`src/rtl/fetch_queue.sv`:
```
// In-order show-ahead instruction buffer between fetch and dispatch.
// Absorbs fetched packets during dispatch hazards; flushes completely on squash.
`default_nettype none

package fetch_queue_pkg;
    localparam int XLEN = 32;
    localparam logic [31:0] NOP_INST = 32'h0000_0013;

    typedef struct packed {
        logic            valid;
        logic [31:0]     inst;
        logic [XLEN-1:0] PC;
        logic [XLEN-1:0] NPC;
    } IF_ID_PACKET;
endpackage

module fetch_queue
    import fetch_queue_pkg::*;
#(
    parameter int DEPTH = 8,
    parameter int CNT_W = $clog2(DEPTH + 1)
) (
    input  logic             clock,
    input  logic             reset,
    input  IF_ID_PACKET      if_id_packet_in,
    input  logic             struc_hazard,
    input  logic             squash,
    output IF_ID_PACKET      if_id_packet_out,
    output logic             fetch_stall,
    output logic [CNT_W-1:0] count
);
    localparam int PTR_W = $clog2(DEPTH);

    typedef struct packed {
        logic [31:0]     inst;
        logic [XLEN-1:0] PC;
        logic [XLEN-1:0] NPC;
    } entry_t;

    entry_t            mem [DEPTH];
    logic [PTR_W-1:0]  head_reg, head_next;
    logic [PTR_W-1:0]  tail_reg, tail_next;
    logic [CNT_W-1:0]  count_reg, count_next;
    logic              enq, deq;
    logic              empty, full;

    assign empty = (count_reg == '0);
    assign full  = (count_reg == CNT_W'(DEPTH));

    // Stall depends only on occupancy: a concurrent dequeue does not free a slot this cycle.
    assign fetch_stall = full;
    assign count       = count_reg;

    assign deq = ~empty & ~struc_hazard & ~squash;
    assign enq = if_id_packet_in.valid & ~full & ~squash;

    always_comb begin
        head_next  = head_reg;
        tail_next  = tail_reg;
        count_next = count_reg;
        if (squash) begin
            head_next  = '0;
            tail_next  = '0;
            count_next = '0;
        end else begin
            if (deq) begin
                head_next = head_reg + PTR_W'(1);
            end
            if (enq) begin
                tail_next = tail_reg + PTR_W'(1);
            end
            if (enq && !deq) begin
                count_next = count_reg + CNT_W'(1);
            end else if (deq && !enq) begin
                count_next = count_reg - CNT_W'(1);
            end
        end
    end

    always_ff @(posedge clock or posedge reset) begin
        if (reset) begin
            head_reg  <= '0;
            tail_reg  <= '0;
            count_reg <= '0;
        end else begin
            head_reg  <= head_next;
            tail_reg  <= tail_next;
            count_reg <= count_next;
        end
    end

    // Entry storage is never reset; only slots between head and tail are ever observed.
    always_ff @(posedge clock) begin
        if (enq) begin
            mem[tail_reg] <= '{inst: if_id_packet_in.inst,
                               PC:   if_id_packet_in.PC,
                               NPC:  if_id_packet_in.NPC};
        end
    end

    always_comb begin
        if_id_packet_out.valid = 1'b0;
        if_id_packet_out.inst  = NOP_INST;
        if_id_packet_out.PC    = '0;
        if_id_packet_out.NPC   = '0;
        if (!empty) begin
            if_id_packet_out.valid = 1'b1;
            if_id_packet_out.inst  = mem[head_reg].inst;
            if_id_packet_out.PC    = mem[head_reg].PC;
            if_id_packet_out.NPC   = mem[head_reg].NPC;
        end
    end

endmodule

`default_nettype wire

```
`config.mk`:
```
export PLATFORM = asap7
export DESIGN_NAME = fetch_queue
export DESIGN_NICKNAME = d
export VERILOG_FILES = /design/src/rtl/fetch_queue.sv
export SDC_FILE = /design/constraint.sdc
export NUM_CORES = 1
export LEC_CHECK = 0
export ABC_AREA = 0
export BUFFER_PORTS_ARGS = -buffer_cell BUFx2_ASAP7_75t_R
export CAP_MARGIN = 0
export CORE_MARGIN = 2
export CORE_UTILIZATION = 50
export CORNER = WC
export DETAILED_ROUTE_END_ITERATION = 8
export GPL_TIMING_DRIVEN = 0
export PLACE_DENSITY = 0.8
export SLEW_MARGIN = 30
export SYNTH_ARGS = -nofsm -noshare
export SYNTH_HDL_FRONTEND = slang
export SYNTH_SLANG_ARGS = --single-unit
```
`constraint.sdc`:
```
# times in ps, capacitances in fF
create_clock -name clock -period 785 [get_ports clock]
set_input_delay 39.25 -clock clock [delete_from_list [all_inputs] [get_ports clock]]
set_output_delay 39.25 -clock clock [all_outputs]
set_load 10 [all_outputs]
```
=== Yosys cells after proc, flatten, opt, wreduce, memory -nomap -nowiden ===
Memories as Yosys holds them, arrays and structs flattened.
Index checks and enable logic that the tools add are counted.

* Add/subtract/negate cells: 4
* Eq/ne operators: 1
* Multiplexer cells: 10
* Bitwise gates (word level): 8
* Reductions and logical operators: 8

{| class="wikitable"
|+ Operator list
! operator !! count
|-
| 2-to-1 mux 97 bit || 1
|-
| 2-to-1 mux 3 bit || 4
|-
| 2-to-1 mux 4 bit || 3
|-
| adder 3 x 1 -> 3 bit (second input constant) || 2
|-
| adder 4 x 1 -> 4 bit (second input constant) || 1
|-
| bitwise AND 1 bit || 4
|-
| == test 4 bit (second input constant) || 1
|-
| zero test 4 bit || 1
|-
| inverter 1 bit || 4
|-
| nonzero test 2 bit || 2
|-
| subtractor 4 x 1 -> 4 bit (second input constant) || 1
|-
| nonzero test 3 bit || 1
|-
| logical AND 1 bit || 2
|-
| zero test 1 bit || 2
|-
| 2-to-1 mux 1 bit || 2
|}

* Register bits: 10
* Bits in writable memories: 768
* Bits of input ports: 101
* Output and inout bits: 102
* Logic and storage cells: 35
* Memories kept: 1

{| class="wikitable"
|+ Memories
! memory !! words !! bits a word !! read ports !! clocked after Yosys merged registers in !! wr ports !! line !! RTL
|-
| mem || 8 || 96 || 1 || 0 || 1 || 40 || <nowiki>entry_t mem [DEPTH];</nowiki>
|}

=== Logic depth before layout (Yosys ltp) ===
Gate-level depths: netlist (run 1).

* Word-level depth: 9
* Mapped depth: 12
* Gate-level depth less buffers: 8

=== Worst setup path before layout (run 1) ===
No wires, ideal clock.

* Kind: register to register
* From: reg count_reg[3], in the netlist count[3]
* To: reg count_reg[2], in the netlist count[2]
* Setup time: 13.8 ps
* Data arrival time: 610.5 ps
* Required time: 771.2 ps
* Setup slack: 160.7 ps
* Cell stages (with the launch flop): 11
* Buffers on the path: 3
* Period minus slack after synthesis: 624.3 ps
* Cells stage by stage: DFFASRHQNx1 -> INVx1 -> AO211x2 -> BUFx6f -> BUFx12f -> BUFx4f -> OR2x2 -> FAx1 -> OR3x1 -> OA211x2 -> OR4x1

* Longest elaborated chain between the ends: 8
* Elaborated cells on any way between the ends: 15
* Those cells by class: eq/ne: 1; mux: 2; bitwise: 6; reduce/logical: 6

{| class="wikitable"
|+ Ends and longest elaborated chain
! element !! line !! RTL
|-
| start, declared || 43 || <nowiki>logic [CNT_W-1:0] count_reg, count_next;</nowiki>
|-
| start signal, assigned || 88 || <nowiki>count_reg <= count_next;</nowiki>
|-
| zero test 4 bit || 47 || <nowiki>assign empty = (count_reg == '0);</nowiki>
|-
| inverter 1 bit || 54 || <nowiki>assign deq = ~empty & ~struc_hazard & ~squash;</nowiki>
|-
| bitwise AND 1 bit (2 in series) || 54 ||
|-
| zero test 1 bit || 72 || <nowiki>if (enq && !deq) begin</nowiki>
|-
| logical AND 1 bit || 72 ||
|-
| 2-to-1 mux 4 bit || 72 ||
|-
| 2-to-1 mux 4 bit || 61 || <nowiki>if (squash) begin</nowiki>
|}

Parallel ways exist; a longest one is shown, timed or not.
A chain may end at the register's enable or synchronous reset.

==> impl_metrics.csv, run 1 <==
group,metric,value,unit
die,start_util,50.62,%
routing,wl_m2,5.508,mm
clock_tree,clock_path_buffers,3,
routing,wl,17.38,mm
logic_synthesis,yosys_warnings,1,
die,die_area,1408,um^2
global_route,use_m3,28.90,%
finish,diodes,0,
routing,routedWlPerCell,3.122,um
status,status,"completed",
routing,postRouteAntennaNets,0,
clock_tree,htree_levels,2,
timing,fin_crit_sh,99.59,%
logic_synthesis,avgSynthCellArea,0.1192,um^2
global_route,grt-ovfl-total,0,
logic_synthesis,synth.area.top_cells,"DFFHQNx1 40%, OA211x2 8.0%, AND4x1 7.0%",
power_and_ir_drop,ir_drop,1.907,mV
clock_tree,cts_root_buffer,"BUFx8",
worst_hold_path,hp-class,"in2reg",
routing,viasPerCell,8.589,
routing,drtIter0Drc,1347,
global_route,grt_max_degree,25,
logic_synthesis,synth-seq-cells,778,
logic_synthesis,synthArstFlopShare,1.285,%
global_route,grt_use_m4,5.886,%
setup_path,slowest_delay,96,ps
finish,final_common_cell,"BUFx2",
power_and_ir_drop,powerDensity,4695,nW/um^2
power_and_ir_drop,p_int,1.949,mW
routing,dr_wl_m4,2.867,mm
logic_synthesis,ys_seq_area_share,40.53,%
setup_path,start_kind,"flip-flop",
timing,worst_pin_slew,213.2,ps
setup_path,cp_max_fo,10,
die,die_h,37.52,um
logic_synthesis,netlist-cell-type-count,30,
finish,final_nets,5332,
global_route,m2_usage,30.36,%
power_and_ir_drop,p_switching,0.9685,mW
placed_design,gp_congestion,0.6190,
logic_synthesis,yosys_most_used_dff,"DFFHQNx1",
finish,drive_above_1_share,34.71,%
power_and_ir_drop,p_clk_share,23.8,%
routing,drc,0,
routing,via_count,47830,
finish,post-route-util,56.13,%
routing,wl_m3,8.324,mm
die,core,1110,um^2
setup_path,crit_type,"reg2out",
finish,largest_register_ff_count,768,
power_and_ir_drop,seqPwrFrac,42.3,%
timing,drv_slew,0,
setup_path,slowest_stage,"BUFx2",
logic_synthesis,yosysTopAreaCell,"DFFHQNx1",
global_route,grt_pass1_vias,40830,
setup_path,end_kind,"output port",
routing,drt-pass1-iter-count,5,
logic_synthesis,syn-instance-count,4714,
setup_path,cp_num_buf_inv,5,
finish,mostFrequentLayoutCells,"900 x BUFx2, 780 x INVx1, 768 x DFFHQNx1",
timing,hold_viol_final,0,
timing,tns,0,ps
power_and_ir_drop,comb_power_share,33.9,%
finish,nFillCells,5822,
setup_path,cpMostUsedCell,"BUFx2",
timing,max_slew_margin,33.38,%
logic_synthesis,synth_area,561.9,um^2
timing,rsz0062_at_grt,"no",
timing,fmax,1.279,GHz
die,pin_count,203,
die,rows,123,
die,die_w,37.52,um
run,drv_cap,0,
global_route,grt_pass1_wl,24.50,mm
clock_tree,clock_latency,145,ps
logic_synthesis,synth_top_area_share,39.86,%
clock_tree,cts_sinks,778,
placed_design,dp_hpwl,11.84,mm
finish,synthToLayoutAreaGrowth,10.90,%
timing,min_period,781.8,ps
timing,finalWorstSetupSlack,3.199,ps
timing,skew,15.19,ps
global_route,grt.total_usage,14.05,%
placed_design,portBuffers,201,
clock_tree,cts_made_buffers,43,
power_and_ir_drop,p_leak,8072,nW
global_route,top_usage_layer,"M2",
setup_path,crit_arrival,743,ps
setup_path,critPathRequiredTime,746,ps
setup_path,worstPathCellList,"BUFx2 -> INVx1 -> BUFx2 -> BUFx2 -> OR3x1 -> AND3x1 -> BUFx2",
clock_tree,path_clk_slew,30,ps
setup_path,crit_family,"buffers and inverters",
clock_tree,postCtsSetupBuffers,0,
placed_design,dp_slack,155.8,ps
clock_tree,cts_tree,"built",
timing,setup_viol,0,
power_and_ir_drop,netSwitchingFraction,33.11,%
-- cells in the mapped netlist, types with 2 or more instances --
master / count
BUFx6f: 11
AOI21x1: 4
BUFx12f: 2
AO221x1: 2
OA211x2: 386
BUFx2: 437
DFFASRHQNx1: 10
OR2x2: 4
OR3x1: 199
NOR2x1: 6
OA21x2: 385
INVx1: 780
AND2x2: 8
AND4x1: 388
NAND2x1: 387
AND3x1: 101
OR4x1: 386
BUFx3: 39
BUFx4f: 11
AO21x1: 388
XNOR2x2: 2
AND5x1: 3
DFFHQNx1: 768
-- power by group through the flow --
stage / registers (mW) / clock network, mW / logic (mW)
global placement: 1.27 / 0 / 0.948
CTS: 1.24 / 0.690 / 0.977
global route: 1.24 / 0.717 / 1.02
detailed placement: 1.27 / 0 / 0.952
floorplan: 1.26 / 0 / 0.769
finish: 1.24 / 0.696 / 0.992
-- cells by family (layout without fill, tap and decap cells) --
family | count (synthesis) | count (layout) | synth area share [%]
adder cells (fa/ha/maj) | 1 | 1 | 0.03633
XOR/XNOR | 2 | 2 | 0.05709
AND/OR/NAND/NOR | 1484 | 1484 | 25.14
buffers and inverters | 1281 | 1819 | 12.97
other | 1 | 10 | 0.007785
AO/OA/AOI/OAI | 1167 | 1167 | 21.25
flip-flops | 778 | 778 | 40.53
-- metal layers --
layer | part of all wire (%) | vias to the layer above
M1 | - | 17330
M2 | 32 | 25490
M3 | 48 | 4487
M4 | 16 | 490
M5 | 3.7 | 32
M6 | 0.16 | 4
M7 | 0.11 | -
-- path summary, 6_finish.rpt --
check / startpoint / to / slack, ps / cells after the start
setup / recovery: head_reg[2]$_DFFE_PP0P_ / if_id_packet_out[92] / 3 / 7
hold / removal: if_id_packet_in[41] / mem[7][41]$_DFFE_PP_ / 4 / 4
setup reg to reg: count[0]$_DFFE_PP0P_ / count[2]$_DFFE_PP0P_ / 135 / 11
hold reg to reg: mem[0][46]$_DFFE_PP_ / mem[0][46]$_DFFE_PP_ / 79 / 1
max in group asynchronous: reset / count[0]$_DFFE_PP0P_ / 719 / 6
min in group asynchronous: reset / head_reg[2]$_DFFE_PP0P_ / 26 / 6
-- final cells by class --
| cell class | instances | area (um^2) | share of cell area (%) |
|---|---|---|---|
| Tap cell | 308 | 8.981 | 1.441 |
| Clock inverter | 9 | 0.7144 | 0.1147 |
| Clock buffer | 67 | 17.45 | 2.801 |
| Buffer | 500 | 38.71 | 6.212 |
| Sequential cell | 778 | 227.7 | 36.55 |
| Multi-Input combinational cell | 2654 | 261.2 | 41.92 |
| Timing Repair Buffer | 462 | 33.68 | 5.405 |
| Tie cell | 10 | 0.4374 | 0.07020 |
| Inverter | 781 | 34.18 | 5.485 |
-- worst min-delay path, cell delays in order --
cell and delay, ps:
BUFx2 20, BUFx2 36, OR4x1 29, OA21x2 25
-- what timing repair did --
item / in CTS / in global routing
endpoints found under the hold margin: 783 / 19
resized for setup: 0 / 2
setup endpoints to repair: 0 / 46
hold buffers: 249 / 12
-- per-stage QoR --
stage                     instance area (um^2)  hold WS (ps)  instances  total power, mW
final                                    623.1         4.488       5569            2.925
after global routing                     623.1       0.09506       5569            2.981
after CTS                                622.2       0.03113       5557            2.905
after detailed placement                 585.9         79.72       5232            2.219
after global placement                   585.9         79.35       5232            2.214
after floorplan                          562.3         43.89       4723            2.029
Note: power is estimated with default switching activity, not from simulation.
==> run 2: changes to the inputs <==
REMOVE_ABC_BUFFERS = 1   (was not set)
==> impl_metrics.csv, run 2 (synthesized netlist as in run 1, its figures left out) <==
group,metric,value,unit
status,status,"completed",
placed_design,gp_congestion,0.5333,
routing,drc,0,
die,start_util,50.62,%
die,die_area,1408,um^2
finish,final_common_cell,"INVx1",
finish,post-route-util,60.95,%
clock_tree,htree_levels,2,
setup_path,slowest_stage,"DFFASRHQNx1",
clock_tree,cts_root_buffer,"BUFx8",
setup_path,r2r-start,"tail_reg[0]$_DFFE_PP0P_",
setup_path,worst-r2r-cell-count,16,
timing,drv_slew,0,
clock_tree,path_clk_slew,26,ps
setup_path,cp_max_fo,9,
global_route,grt.total_usage,12.76,%
setup_path,endpoint,"if_id_packet_out[90]",
routing,viasPerCell,8.401,
timing,hold_viol_final,0,
clock_tree,clock_latency,143,ps
global_route,grt_max_degree,36,
timing,tns,0,ps
worst_hold_path,hp-class,"in2reg",
die,die_h,37.52,um
setup_path,worstSetupStartpoint,"head_reg[0]$_DFFE_PP0P_",
finish,fin_area,676.6,um^2
power_and_ir_drop,ir_drop,2.230,mV
timing,max_slew_margin,52.87,%
finish,diodes,0,
finish,synthToLayoutAreaGrowth,20.42,%
finish,nFillCells,4966,
placed_design,dpl.cell_count,5318,
clock_tree,cts_sinks,778,
routing,routedWlPerCell,2.718,um
routing,wl,15.59,mm
timing,worst_pin_slew,150.8,ps
finish,drive_above_1_share,37.23,%
finish,final_nets,5497,
die,die_w,37.52,um
placed_design,dp_hpwl,10.84,mm
setup_path,worstPathCellList,"BUFx6f -> BUFx12f -> BUFx2 -> BUFx6f -> BUFx4f -> BUFx3 -> BUFx3 -> BUFx4f -> NAND2x1 -> OA211x2 -> OR3x1 -> AND3x1 -> BUFx2",
clock_tree,cts_made_buffers,42,
setup_path,slowest_delay,99,ps
clock_tree,cts_tree,"built",
finish,mostFrequentLayoutCells,"777 x INVx1, 768 x DFFHQNx1, 480 x BUFx2",
die,rows,123,
die,core,1110,um^2
setup_path,crit_arrival,730,ps
power_and_ir_drop,p_leak,9855,nW
setup_path,end_kind,"output port",
placed_design,portBuffers,202,
routing,drtIter0Drc,1327,
placed_design,placed_cell_area,617.8,um^2
timing,fin_crit_sh,97.99,%
setup_path,ff2ff_setup_slack,17,ps
setup_path,regToRegEndpoint,"mem[5][13]$_DFFE_PP_",
routing,dr_wl_m4,2.485,mm
routing,via_count,48190,
timing,setup_viol,0,
routing,postRouteAntennaNets,0,
routing,drt-pass1-iter-count,5,
timing,skew,15.00,ps
timing,fmax,1.300,GHz
clock_tree,clock_path_buffers,3,
setup_path,crit_type,"reg2out",
routing,wl_m3,7.635,mm
worst_hold_path,hp-start,"struc_hazard",
timing,min_period,769.2,ps
power_and_ir_drop,powerDensity,4554,nW/um^2
run,drv_cap,0,
global_route,grt_pass1_wl,23.48,mm
global_route,grt_pass1_vias,42460,
finish,largest_register_ff_count,768,
die,pin_count,203,
setup_path,start_kind,"flip-flop",
global_route,grt-ovfl-total,0,
setup_path,critPathRequiredTime,746,ps
finish,fin_cells,5736,
routing,wl_m2,5.146,mm
==> run 2: changes by cell type in the layout (fill, tap and decap cells not counted), sizes merged <==
cell  change
BUF     +169
INV       -2
==> run 2: worst min-delay path by stage <==
stage          slack, ps                    to  cells after the start
2_1_floorplan         44  count[0]$_DFFE_PP0P_                      1
3_3_place_gp          79  mem[4][46]$_DFFE_PP_                      1
3_5_place_dp          80  mem[6][46]$_DFFE_PP_                      1
4_1_cts             0.04  mem[1][58]$_DFFE_PP_                      4
5_1_grt                1  mem[5][46]$_DFFE_PP_                      4
6_report               7  count[3]$_DFFE_PP0P_                      5
==> run 2: power by group <==
group / switching, mW / internal, mW / total, mW
Sequential: 0.0697 / 1.17 / 1.24
Clock: 0.327 / 0.385 / 0.713
Combinational: 0.559 / 0.564 / 1.13
==> run 2: per-stage QoR <==
step           total power [mW]  setup slack [ps]  hold slack, ps
2_1_floorplan             2.125             -4306           43.89
3_3_place_gp              2.151             -5706           79.34
5_1_grt                   3.150           -0.2410           1.277
3_5_place_dp              2.253            -268.5           79.73
6_report                  3.081             15.80           7.003
4_1_cts                   3.077            -96.00         0.04360
==> run 2: critical path: cells and delay by family, from the launching register on <==
kind	cells	cell delay [ps]
AO/OA/AOI/OAI	1	53
flip-flops	1	99
AND/OR/NAND/NOR	3	88
buffers and inverters	9	339
==> run 2: layer usage <==
metal / up-vias / GRT usage [%]
M4: 312 / 2.946
M5: 2 / 1.764
M1: 17660 / -
M7: - / 0
M6: 0 / 0
M3: 4492 / 26.55
M2: 25720 / 30.53
==> run 2: cell type report <==
class	instances	area [um^2]	area share, %
Multi-Input combinational cell	2654	262.4	38.78
Clock buffer	70	18.31	2.706
Tie cell	10	0.4374	0.06465
Clock inverter	7	0.5686	0.08404
Sequential cell	778	227.7	33.66
Inverter	781	34.34	5.075
Timing Repair Buffer	1128	123.9	18.31
Tap cell	308	8.981	1.327
==> run 2: timing repair <==
item / in CTS / in global routing
hold endpoints to repair: 787 / 7
endpoints found under the setup margin: 103 / 85
hold buffers: 284 / 4
resized for setup: 370 / 26
gates cloned: 0 / 0
pin swaps: 50 / 17
setup buffers: 65 / 12
==> run 3: changes to the inputs <==
ABC_AREA = 1   (was 0)
==> impl_metrics.csv, run 3 <==
group,metric,value,unit
routing,via_count,36140,
timing,min_period,767.1,ps
clock_tree,cts_made_buffers,45,
clock_tree,cts_tree,"built",
logic_synthesis,yosysTopAreaCell,"DFFHQNx1",
power_and_ir_drop,p_leak,9145,nW
power_and_ir_drop,seqPwrFrac,37.5,%
global_route,grt_pass1_wl,17.58,mm
routing,wl,11.06,mm
finish,fin_area,646.1,um^2
setup_path,worst-r2r-cell-count,16,
clock_tree,path_clk_slew,23,ps
routing,postRouteAntennaNets,0,
timing,drv_slew,0,
setup_path,cp_max_fo,7,
status,status,"completed",
logic_synthesis,yosys_warnings,1,
setup_path,end_kind,"output port",
placed_design,dp_hpwl,7.951,mm
finish,mostFrequentLayoutCells,"874 x AO21x1, 768 x DFFHQNx1, 675 x OAI21x1",
die,die_w,37.70,um
clock_tree,clock_latency,142,ps
routing,wl_m2,4.109,mm
setup_path,worstSetupStartpoint,"head_reg[0]$_DFFE_PP0P_",
clock_tree,htree_levels,2,
power_and_ir_drop,netSwitchingFraction,37.52,%
clock_tree,clock_path_buffers,3,
finish,post-route-util,57.36,%
logic_synthesis,synth.area.top_cells,"DFFHQNx1 39%, OAI21x1 14%, AO21x1 13%",
timing,skew,13.66,ps
routing,drtIter0Drc,480,
global_route,grt-ovfl-total,0,
logic_synthesis,syn-instance-count,3974,
finish,diodes,0,
finish,final_nets,4536,
finish,largest_register_ff_count,768,
power_and_ir_drop,comb_power_share,45.5,%
routing,drt-pass1-iter-count,4,
routing,routedWlPerCell,2.315,um
logic_synthesis,ys_seq_area_share,40.12,%
routing,viasPerCell,7.564,
setup_path,crit_type,"reg2out",
die,die_h,37.70,um
timing,hold-worst-slack,12.11,ps
placed_design,dpl.cell_count,4429,
logic_synthesis,avgSynthCellArea,0.1429,um^2
logic_synthesis,synthArstFlopShare,1.285,%
timing,fmax,1.304,GHz
logic_synthesis,synth_commonest_cells,"874 x AO21x1, 768 x DFFHQNx1, 675 x OAI21x1",
logic_synthesis,yosys_most_used_dff,"DFFHQNx1",
placed_design,gp_congestion,0.5162,
timing,rsz0062_at_grt,"yes",
placed_design,portBuffers,202,
finish,fin_cells,4778,
routing,wl_m3,5.735,mm
power_and_ir_drop,powerDensity,6394,nW/um^2
setup_path,endpoint,"if_id_packet_out[19]",
run,drv_cap,0,
logic_synthesis,synth.most_common_cell,"AO21x1",
timing,hold_viol_final,0,
worst_hold_path,hp-class,"in2reg",
routing,dr_wl_m4,945,um
power_and_ir_drop,p_switching,1.550,mW
logic_synthesis,synth_area,567.7,um^2
clock_tree,cts_sinks,778,
placed_design,dp_slack,-81.48,ps
setup_path,ff2ff_setup_slack,25,ps
logic_synthesis,netlist-cell-type-count,30,
global_route,grt_pass1_vias,33990,
timing,worst_pin_slew,123.5,ps
setup_path,regToRegEndpoint,"mem[5][21]$_DFFE_PP_",
setup_path,critPathRequiredTime,746,ps
logic_synthesis,synth_top_area_share,39.45,%
power_and_ir_drop,p_clk_share,16.9,%
die,die_area,1421,um^2
finish,final_common_cell,"AO21x1",
timing,fin_crit_sh,97.72,%
global_route,grt_max_degree,48,
placed_design,placed_cell_area,598.7,um^2
power_and_ir_drop,p_int,2.572,mW
global_route,grt.total_usage,9.224,%
die,pin_count,203,
finish,drive_above_1_share,34.09,%
die,start_util,50.40,%
power_and_ir_drop,ir_drop,2.414,mV
logic_synthesis,synth-seq-cells,778,
setup_path,crit_arrival,728,ps
die,rows,124,
timing,max_slew_margin,61.40,%
setup_path,r2r-start,"count[3]$_DFFE_PP0P_",
finish,synthToLayoutAreaGrowth,13.81,%
routing,drc,0,
clock_tree,cts_root_buffer,"BUFx8",
die,core,1126,um^2
setup_path,start_kind,"flip-flop",
timing,setup_viol,0,
timing,finalWorstSetupSlack,17.91,ps
## run 3: cell type report
cell class / instances / area (um^2)
Timing Repair inverter: 1 / 0.08748
Clock buffer: 71 / 17.89
Sequential cell: 778 / 227.7
Tap cell: 311 / 9.069
Timing Repair Buffer: 833 / 97.31
Tie cell: 10 / 0.4374
Multi-Input combinational cell: 2748 / 291.0
Fill cell: 5129 / 480.2
Clock inverter: 9 / 1.094
Inverter: 17 / 1.443
## run 3: worst min path at each step
| stage | start | endpoint | slack [ps] | cells after the start |
|---|---|---|---|---|
| 2_1_floorplan | reset | count[0]$_DFFE_PP0P_ | 44 | 1 |
| 3_3_place_gp | mem[2][25]$_DFFE_PP_ | mem[2][25]$_DFFE_PP_ | 75 | 1 |
| 3_5_place_dp | mem[5][59]$_DFFE_PP_ | mem[5][59]$_DFFE_PP_ | 75 | 1 |
| 4_1_cts | if_id_packet_in[19] | mem[4][19]$_DFFE_PP_ | 0.1 | 5 |
| 5_1_grt | if_id_packet_in[19] | mem[5][19]$_DFFE_PP_ | 0.5 | 5 |
| 6_report | if_id_packet_in[19] | mem[4][19]$_DFFE_PP_ | 12 | 5 |
## run 3: worst max-delay path: stages (launching register included)
cell and delay (ps):
DFFASRHQNx1 95, BUFx6f 39, BUFx12f 26, BUFx12f 24
BUFx12f 24, BUFx12f 25, BUFx12f 26, BUFx12f 24
BUFx12f 24, BUFx6f 27, BUFx12f 26, BUFx12f 26
BUFx12f 25, AO21x1 31, AO21x1 35, NAND2x1 21
OAI21x1 18, NOR2x1 22, BUFx6f 37
## run 3: cell families after synthesis
family	share of synthesized area [%]
adders and majority gates	0.03595
buffers and inverters	8.668
DFF	40.12
xor gates and xnor gates	0.05650
other	0.007705
AOI/OAI and AO/OA	29.31
and+or+nand+nor	21.81
## run 3: timing repair
item,in CTS,in global routing
hold buffers,234,0
gates resized for setup,223,23
pin swaps,14,18
endpoints found under the setup margin,110,80
setup buffers,34,8
hold endpoints to repair,788,0
cloned,7,1
## run 3: power groups by stage
| stage | logic [mW] | registers, mW | clock network [mW] |
|---|---|---|---|
| 3_3_place_gp | 1.50 | 1.62 | 0 |
| 6_report | 1.88 | 1.55 | 0.699 |
| 4_1_cts | 1.89 | 1.55 | 0.706 |
| 2_1_floorplan | 1.37 | 1.60 | 0 |
| 5_1_grt | 1.96 | 1.56 | 0.733 |
| 3_5_place_dp | 1.74 | 1.58 | 0 |
## run 3: per-layer routing
metal	track usage, %	part of all wire [%]
M2	21.22	37
M3	19.88	52
M4	1.600	8.5
M5	1.760	2.4
M6	0	0
M7	0	0
## run 3: per-stage QoR
step | TNS [ps] | power (mW)
after CTS | -258.0 | 4.142
after global routing | -27.94 | 4.257
after detailed placement | -545.9 | 3.320
after global placement | -1670700 | 3.120
after floorplan | -1220530 | 2.978
final | 0 | 4.131
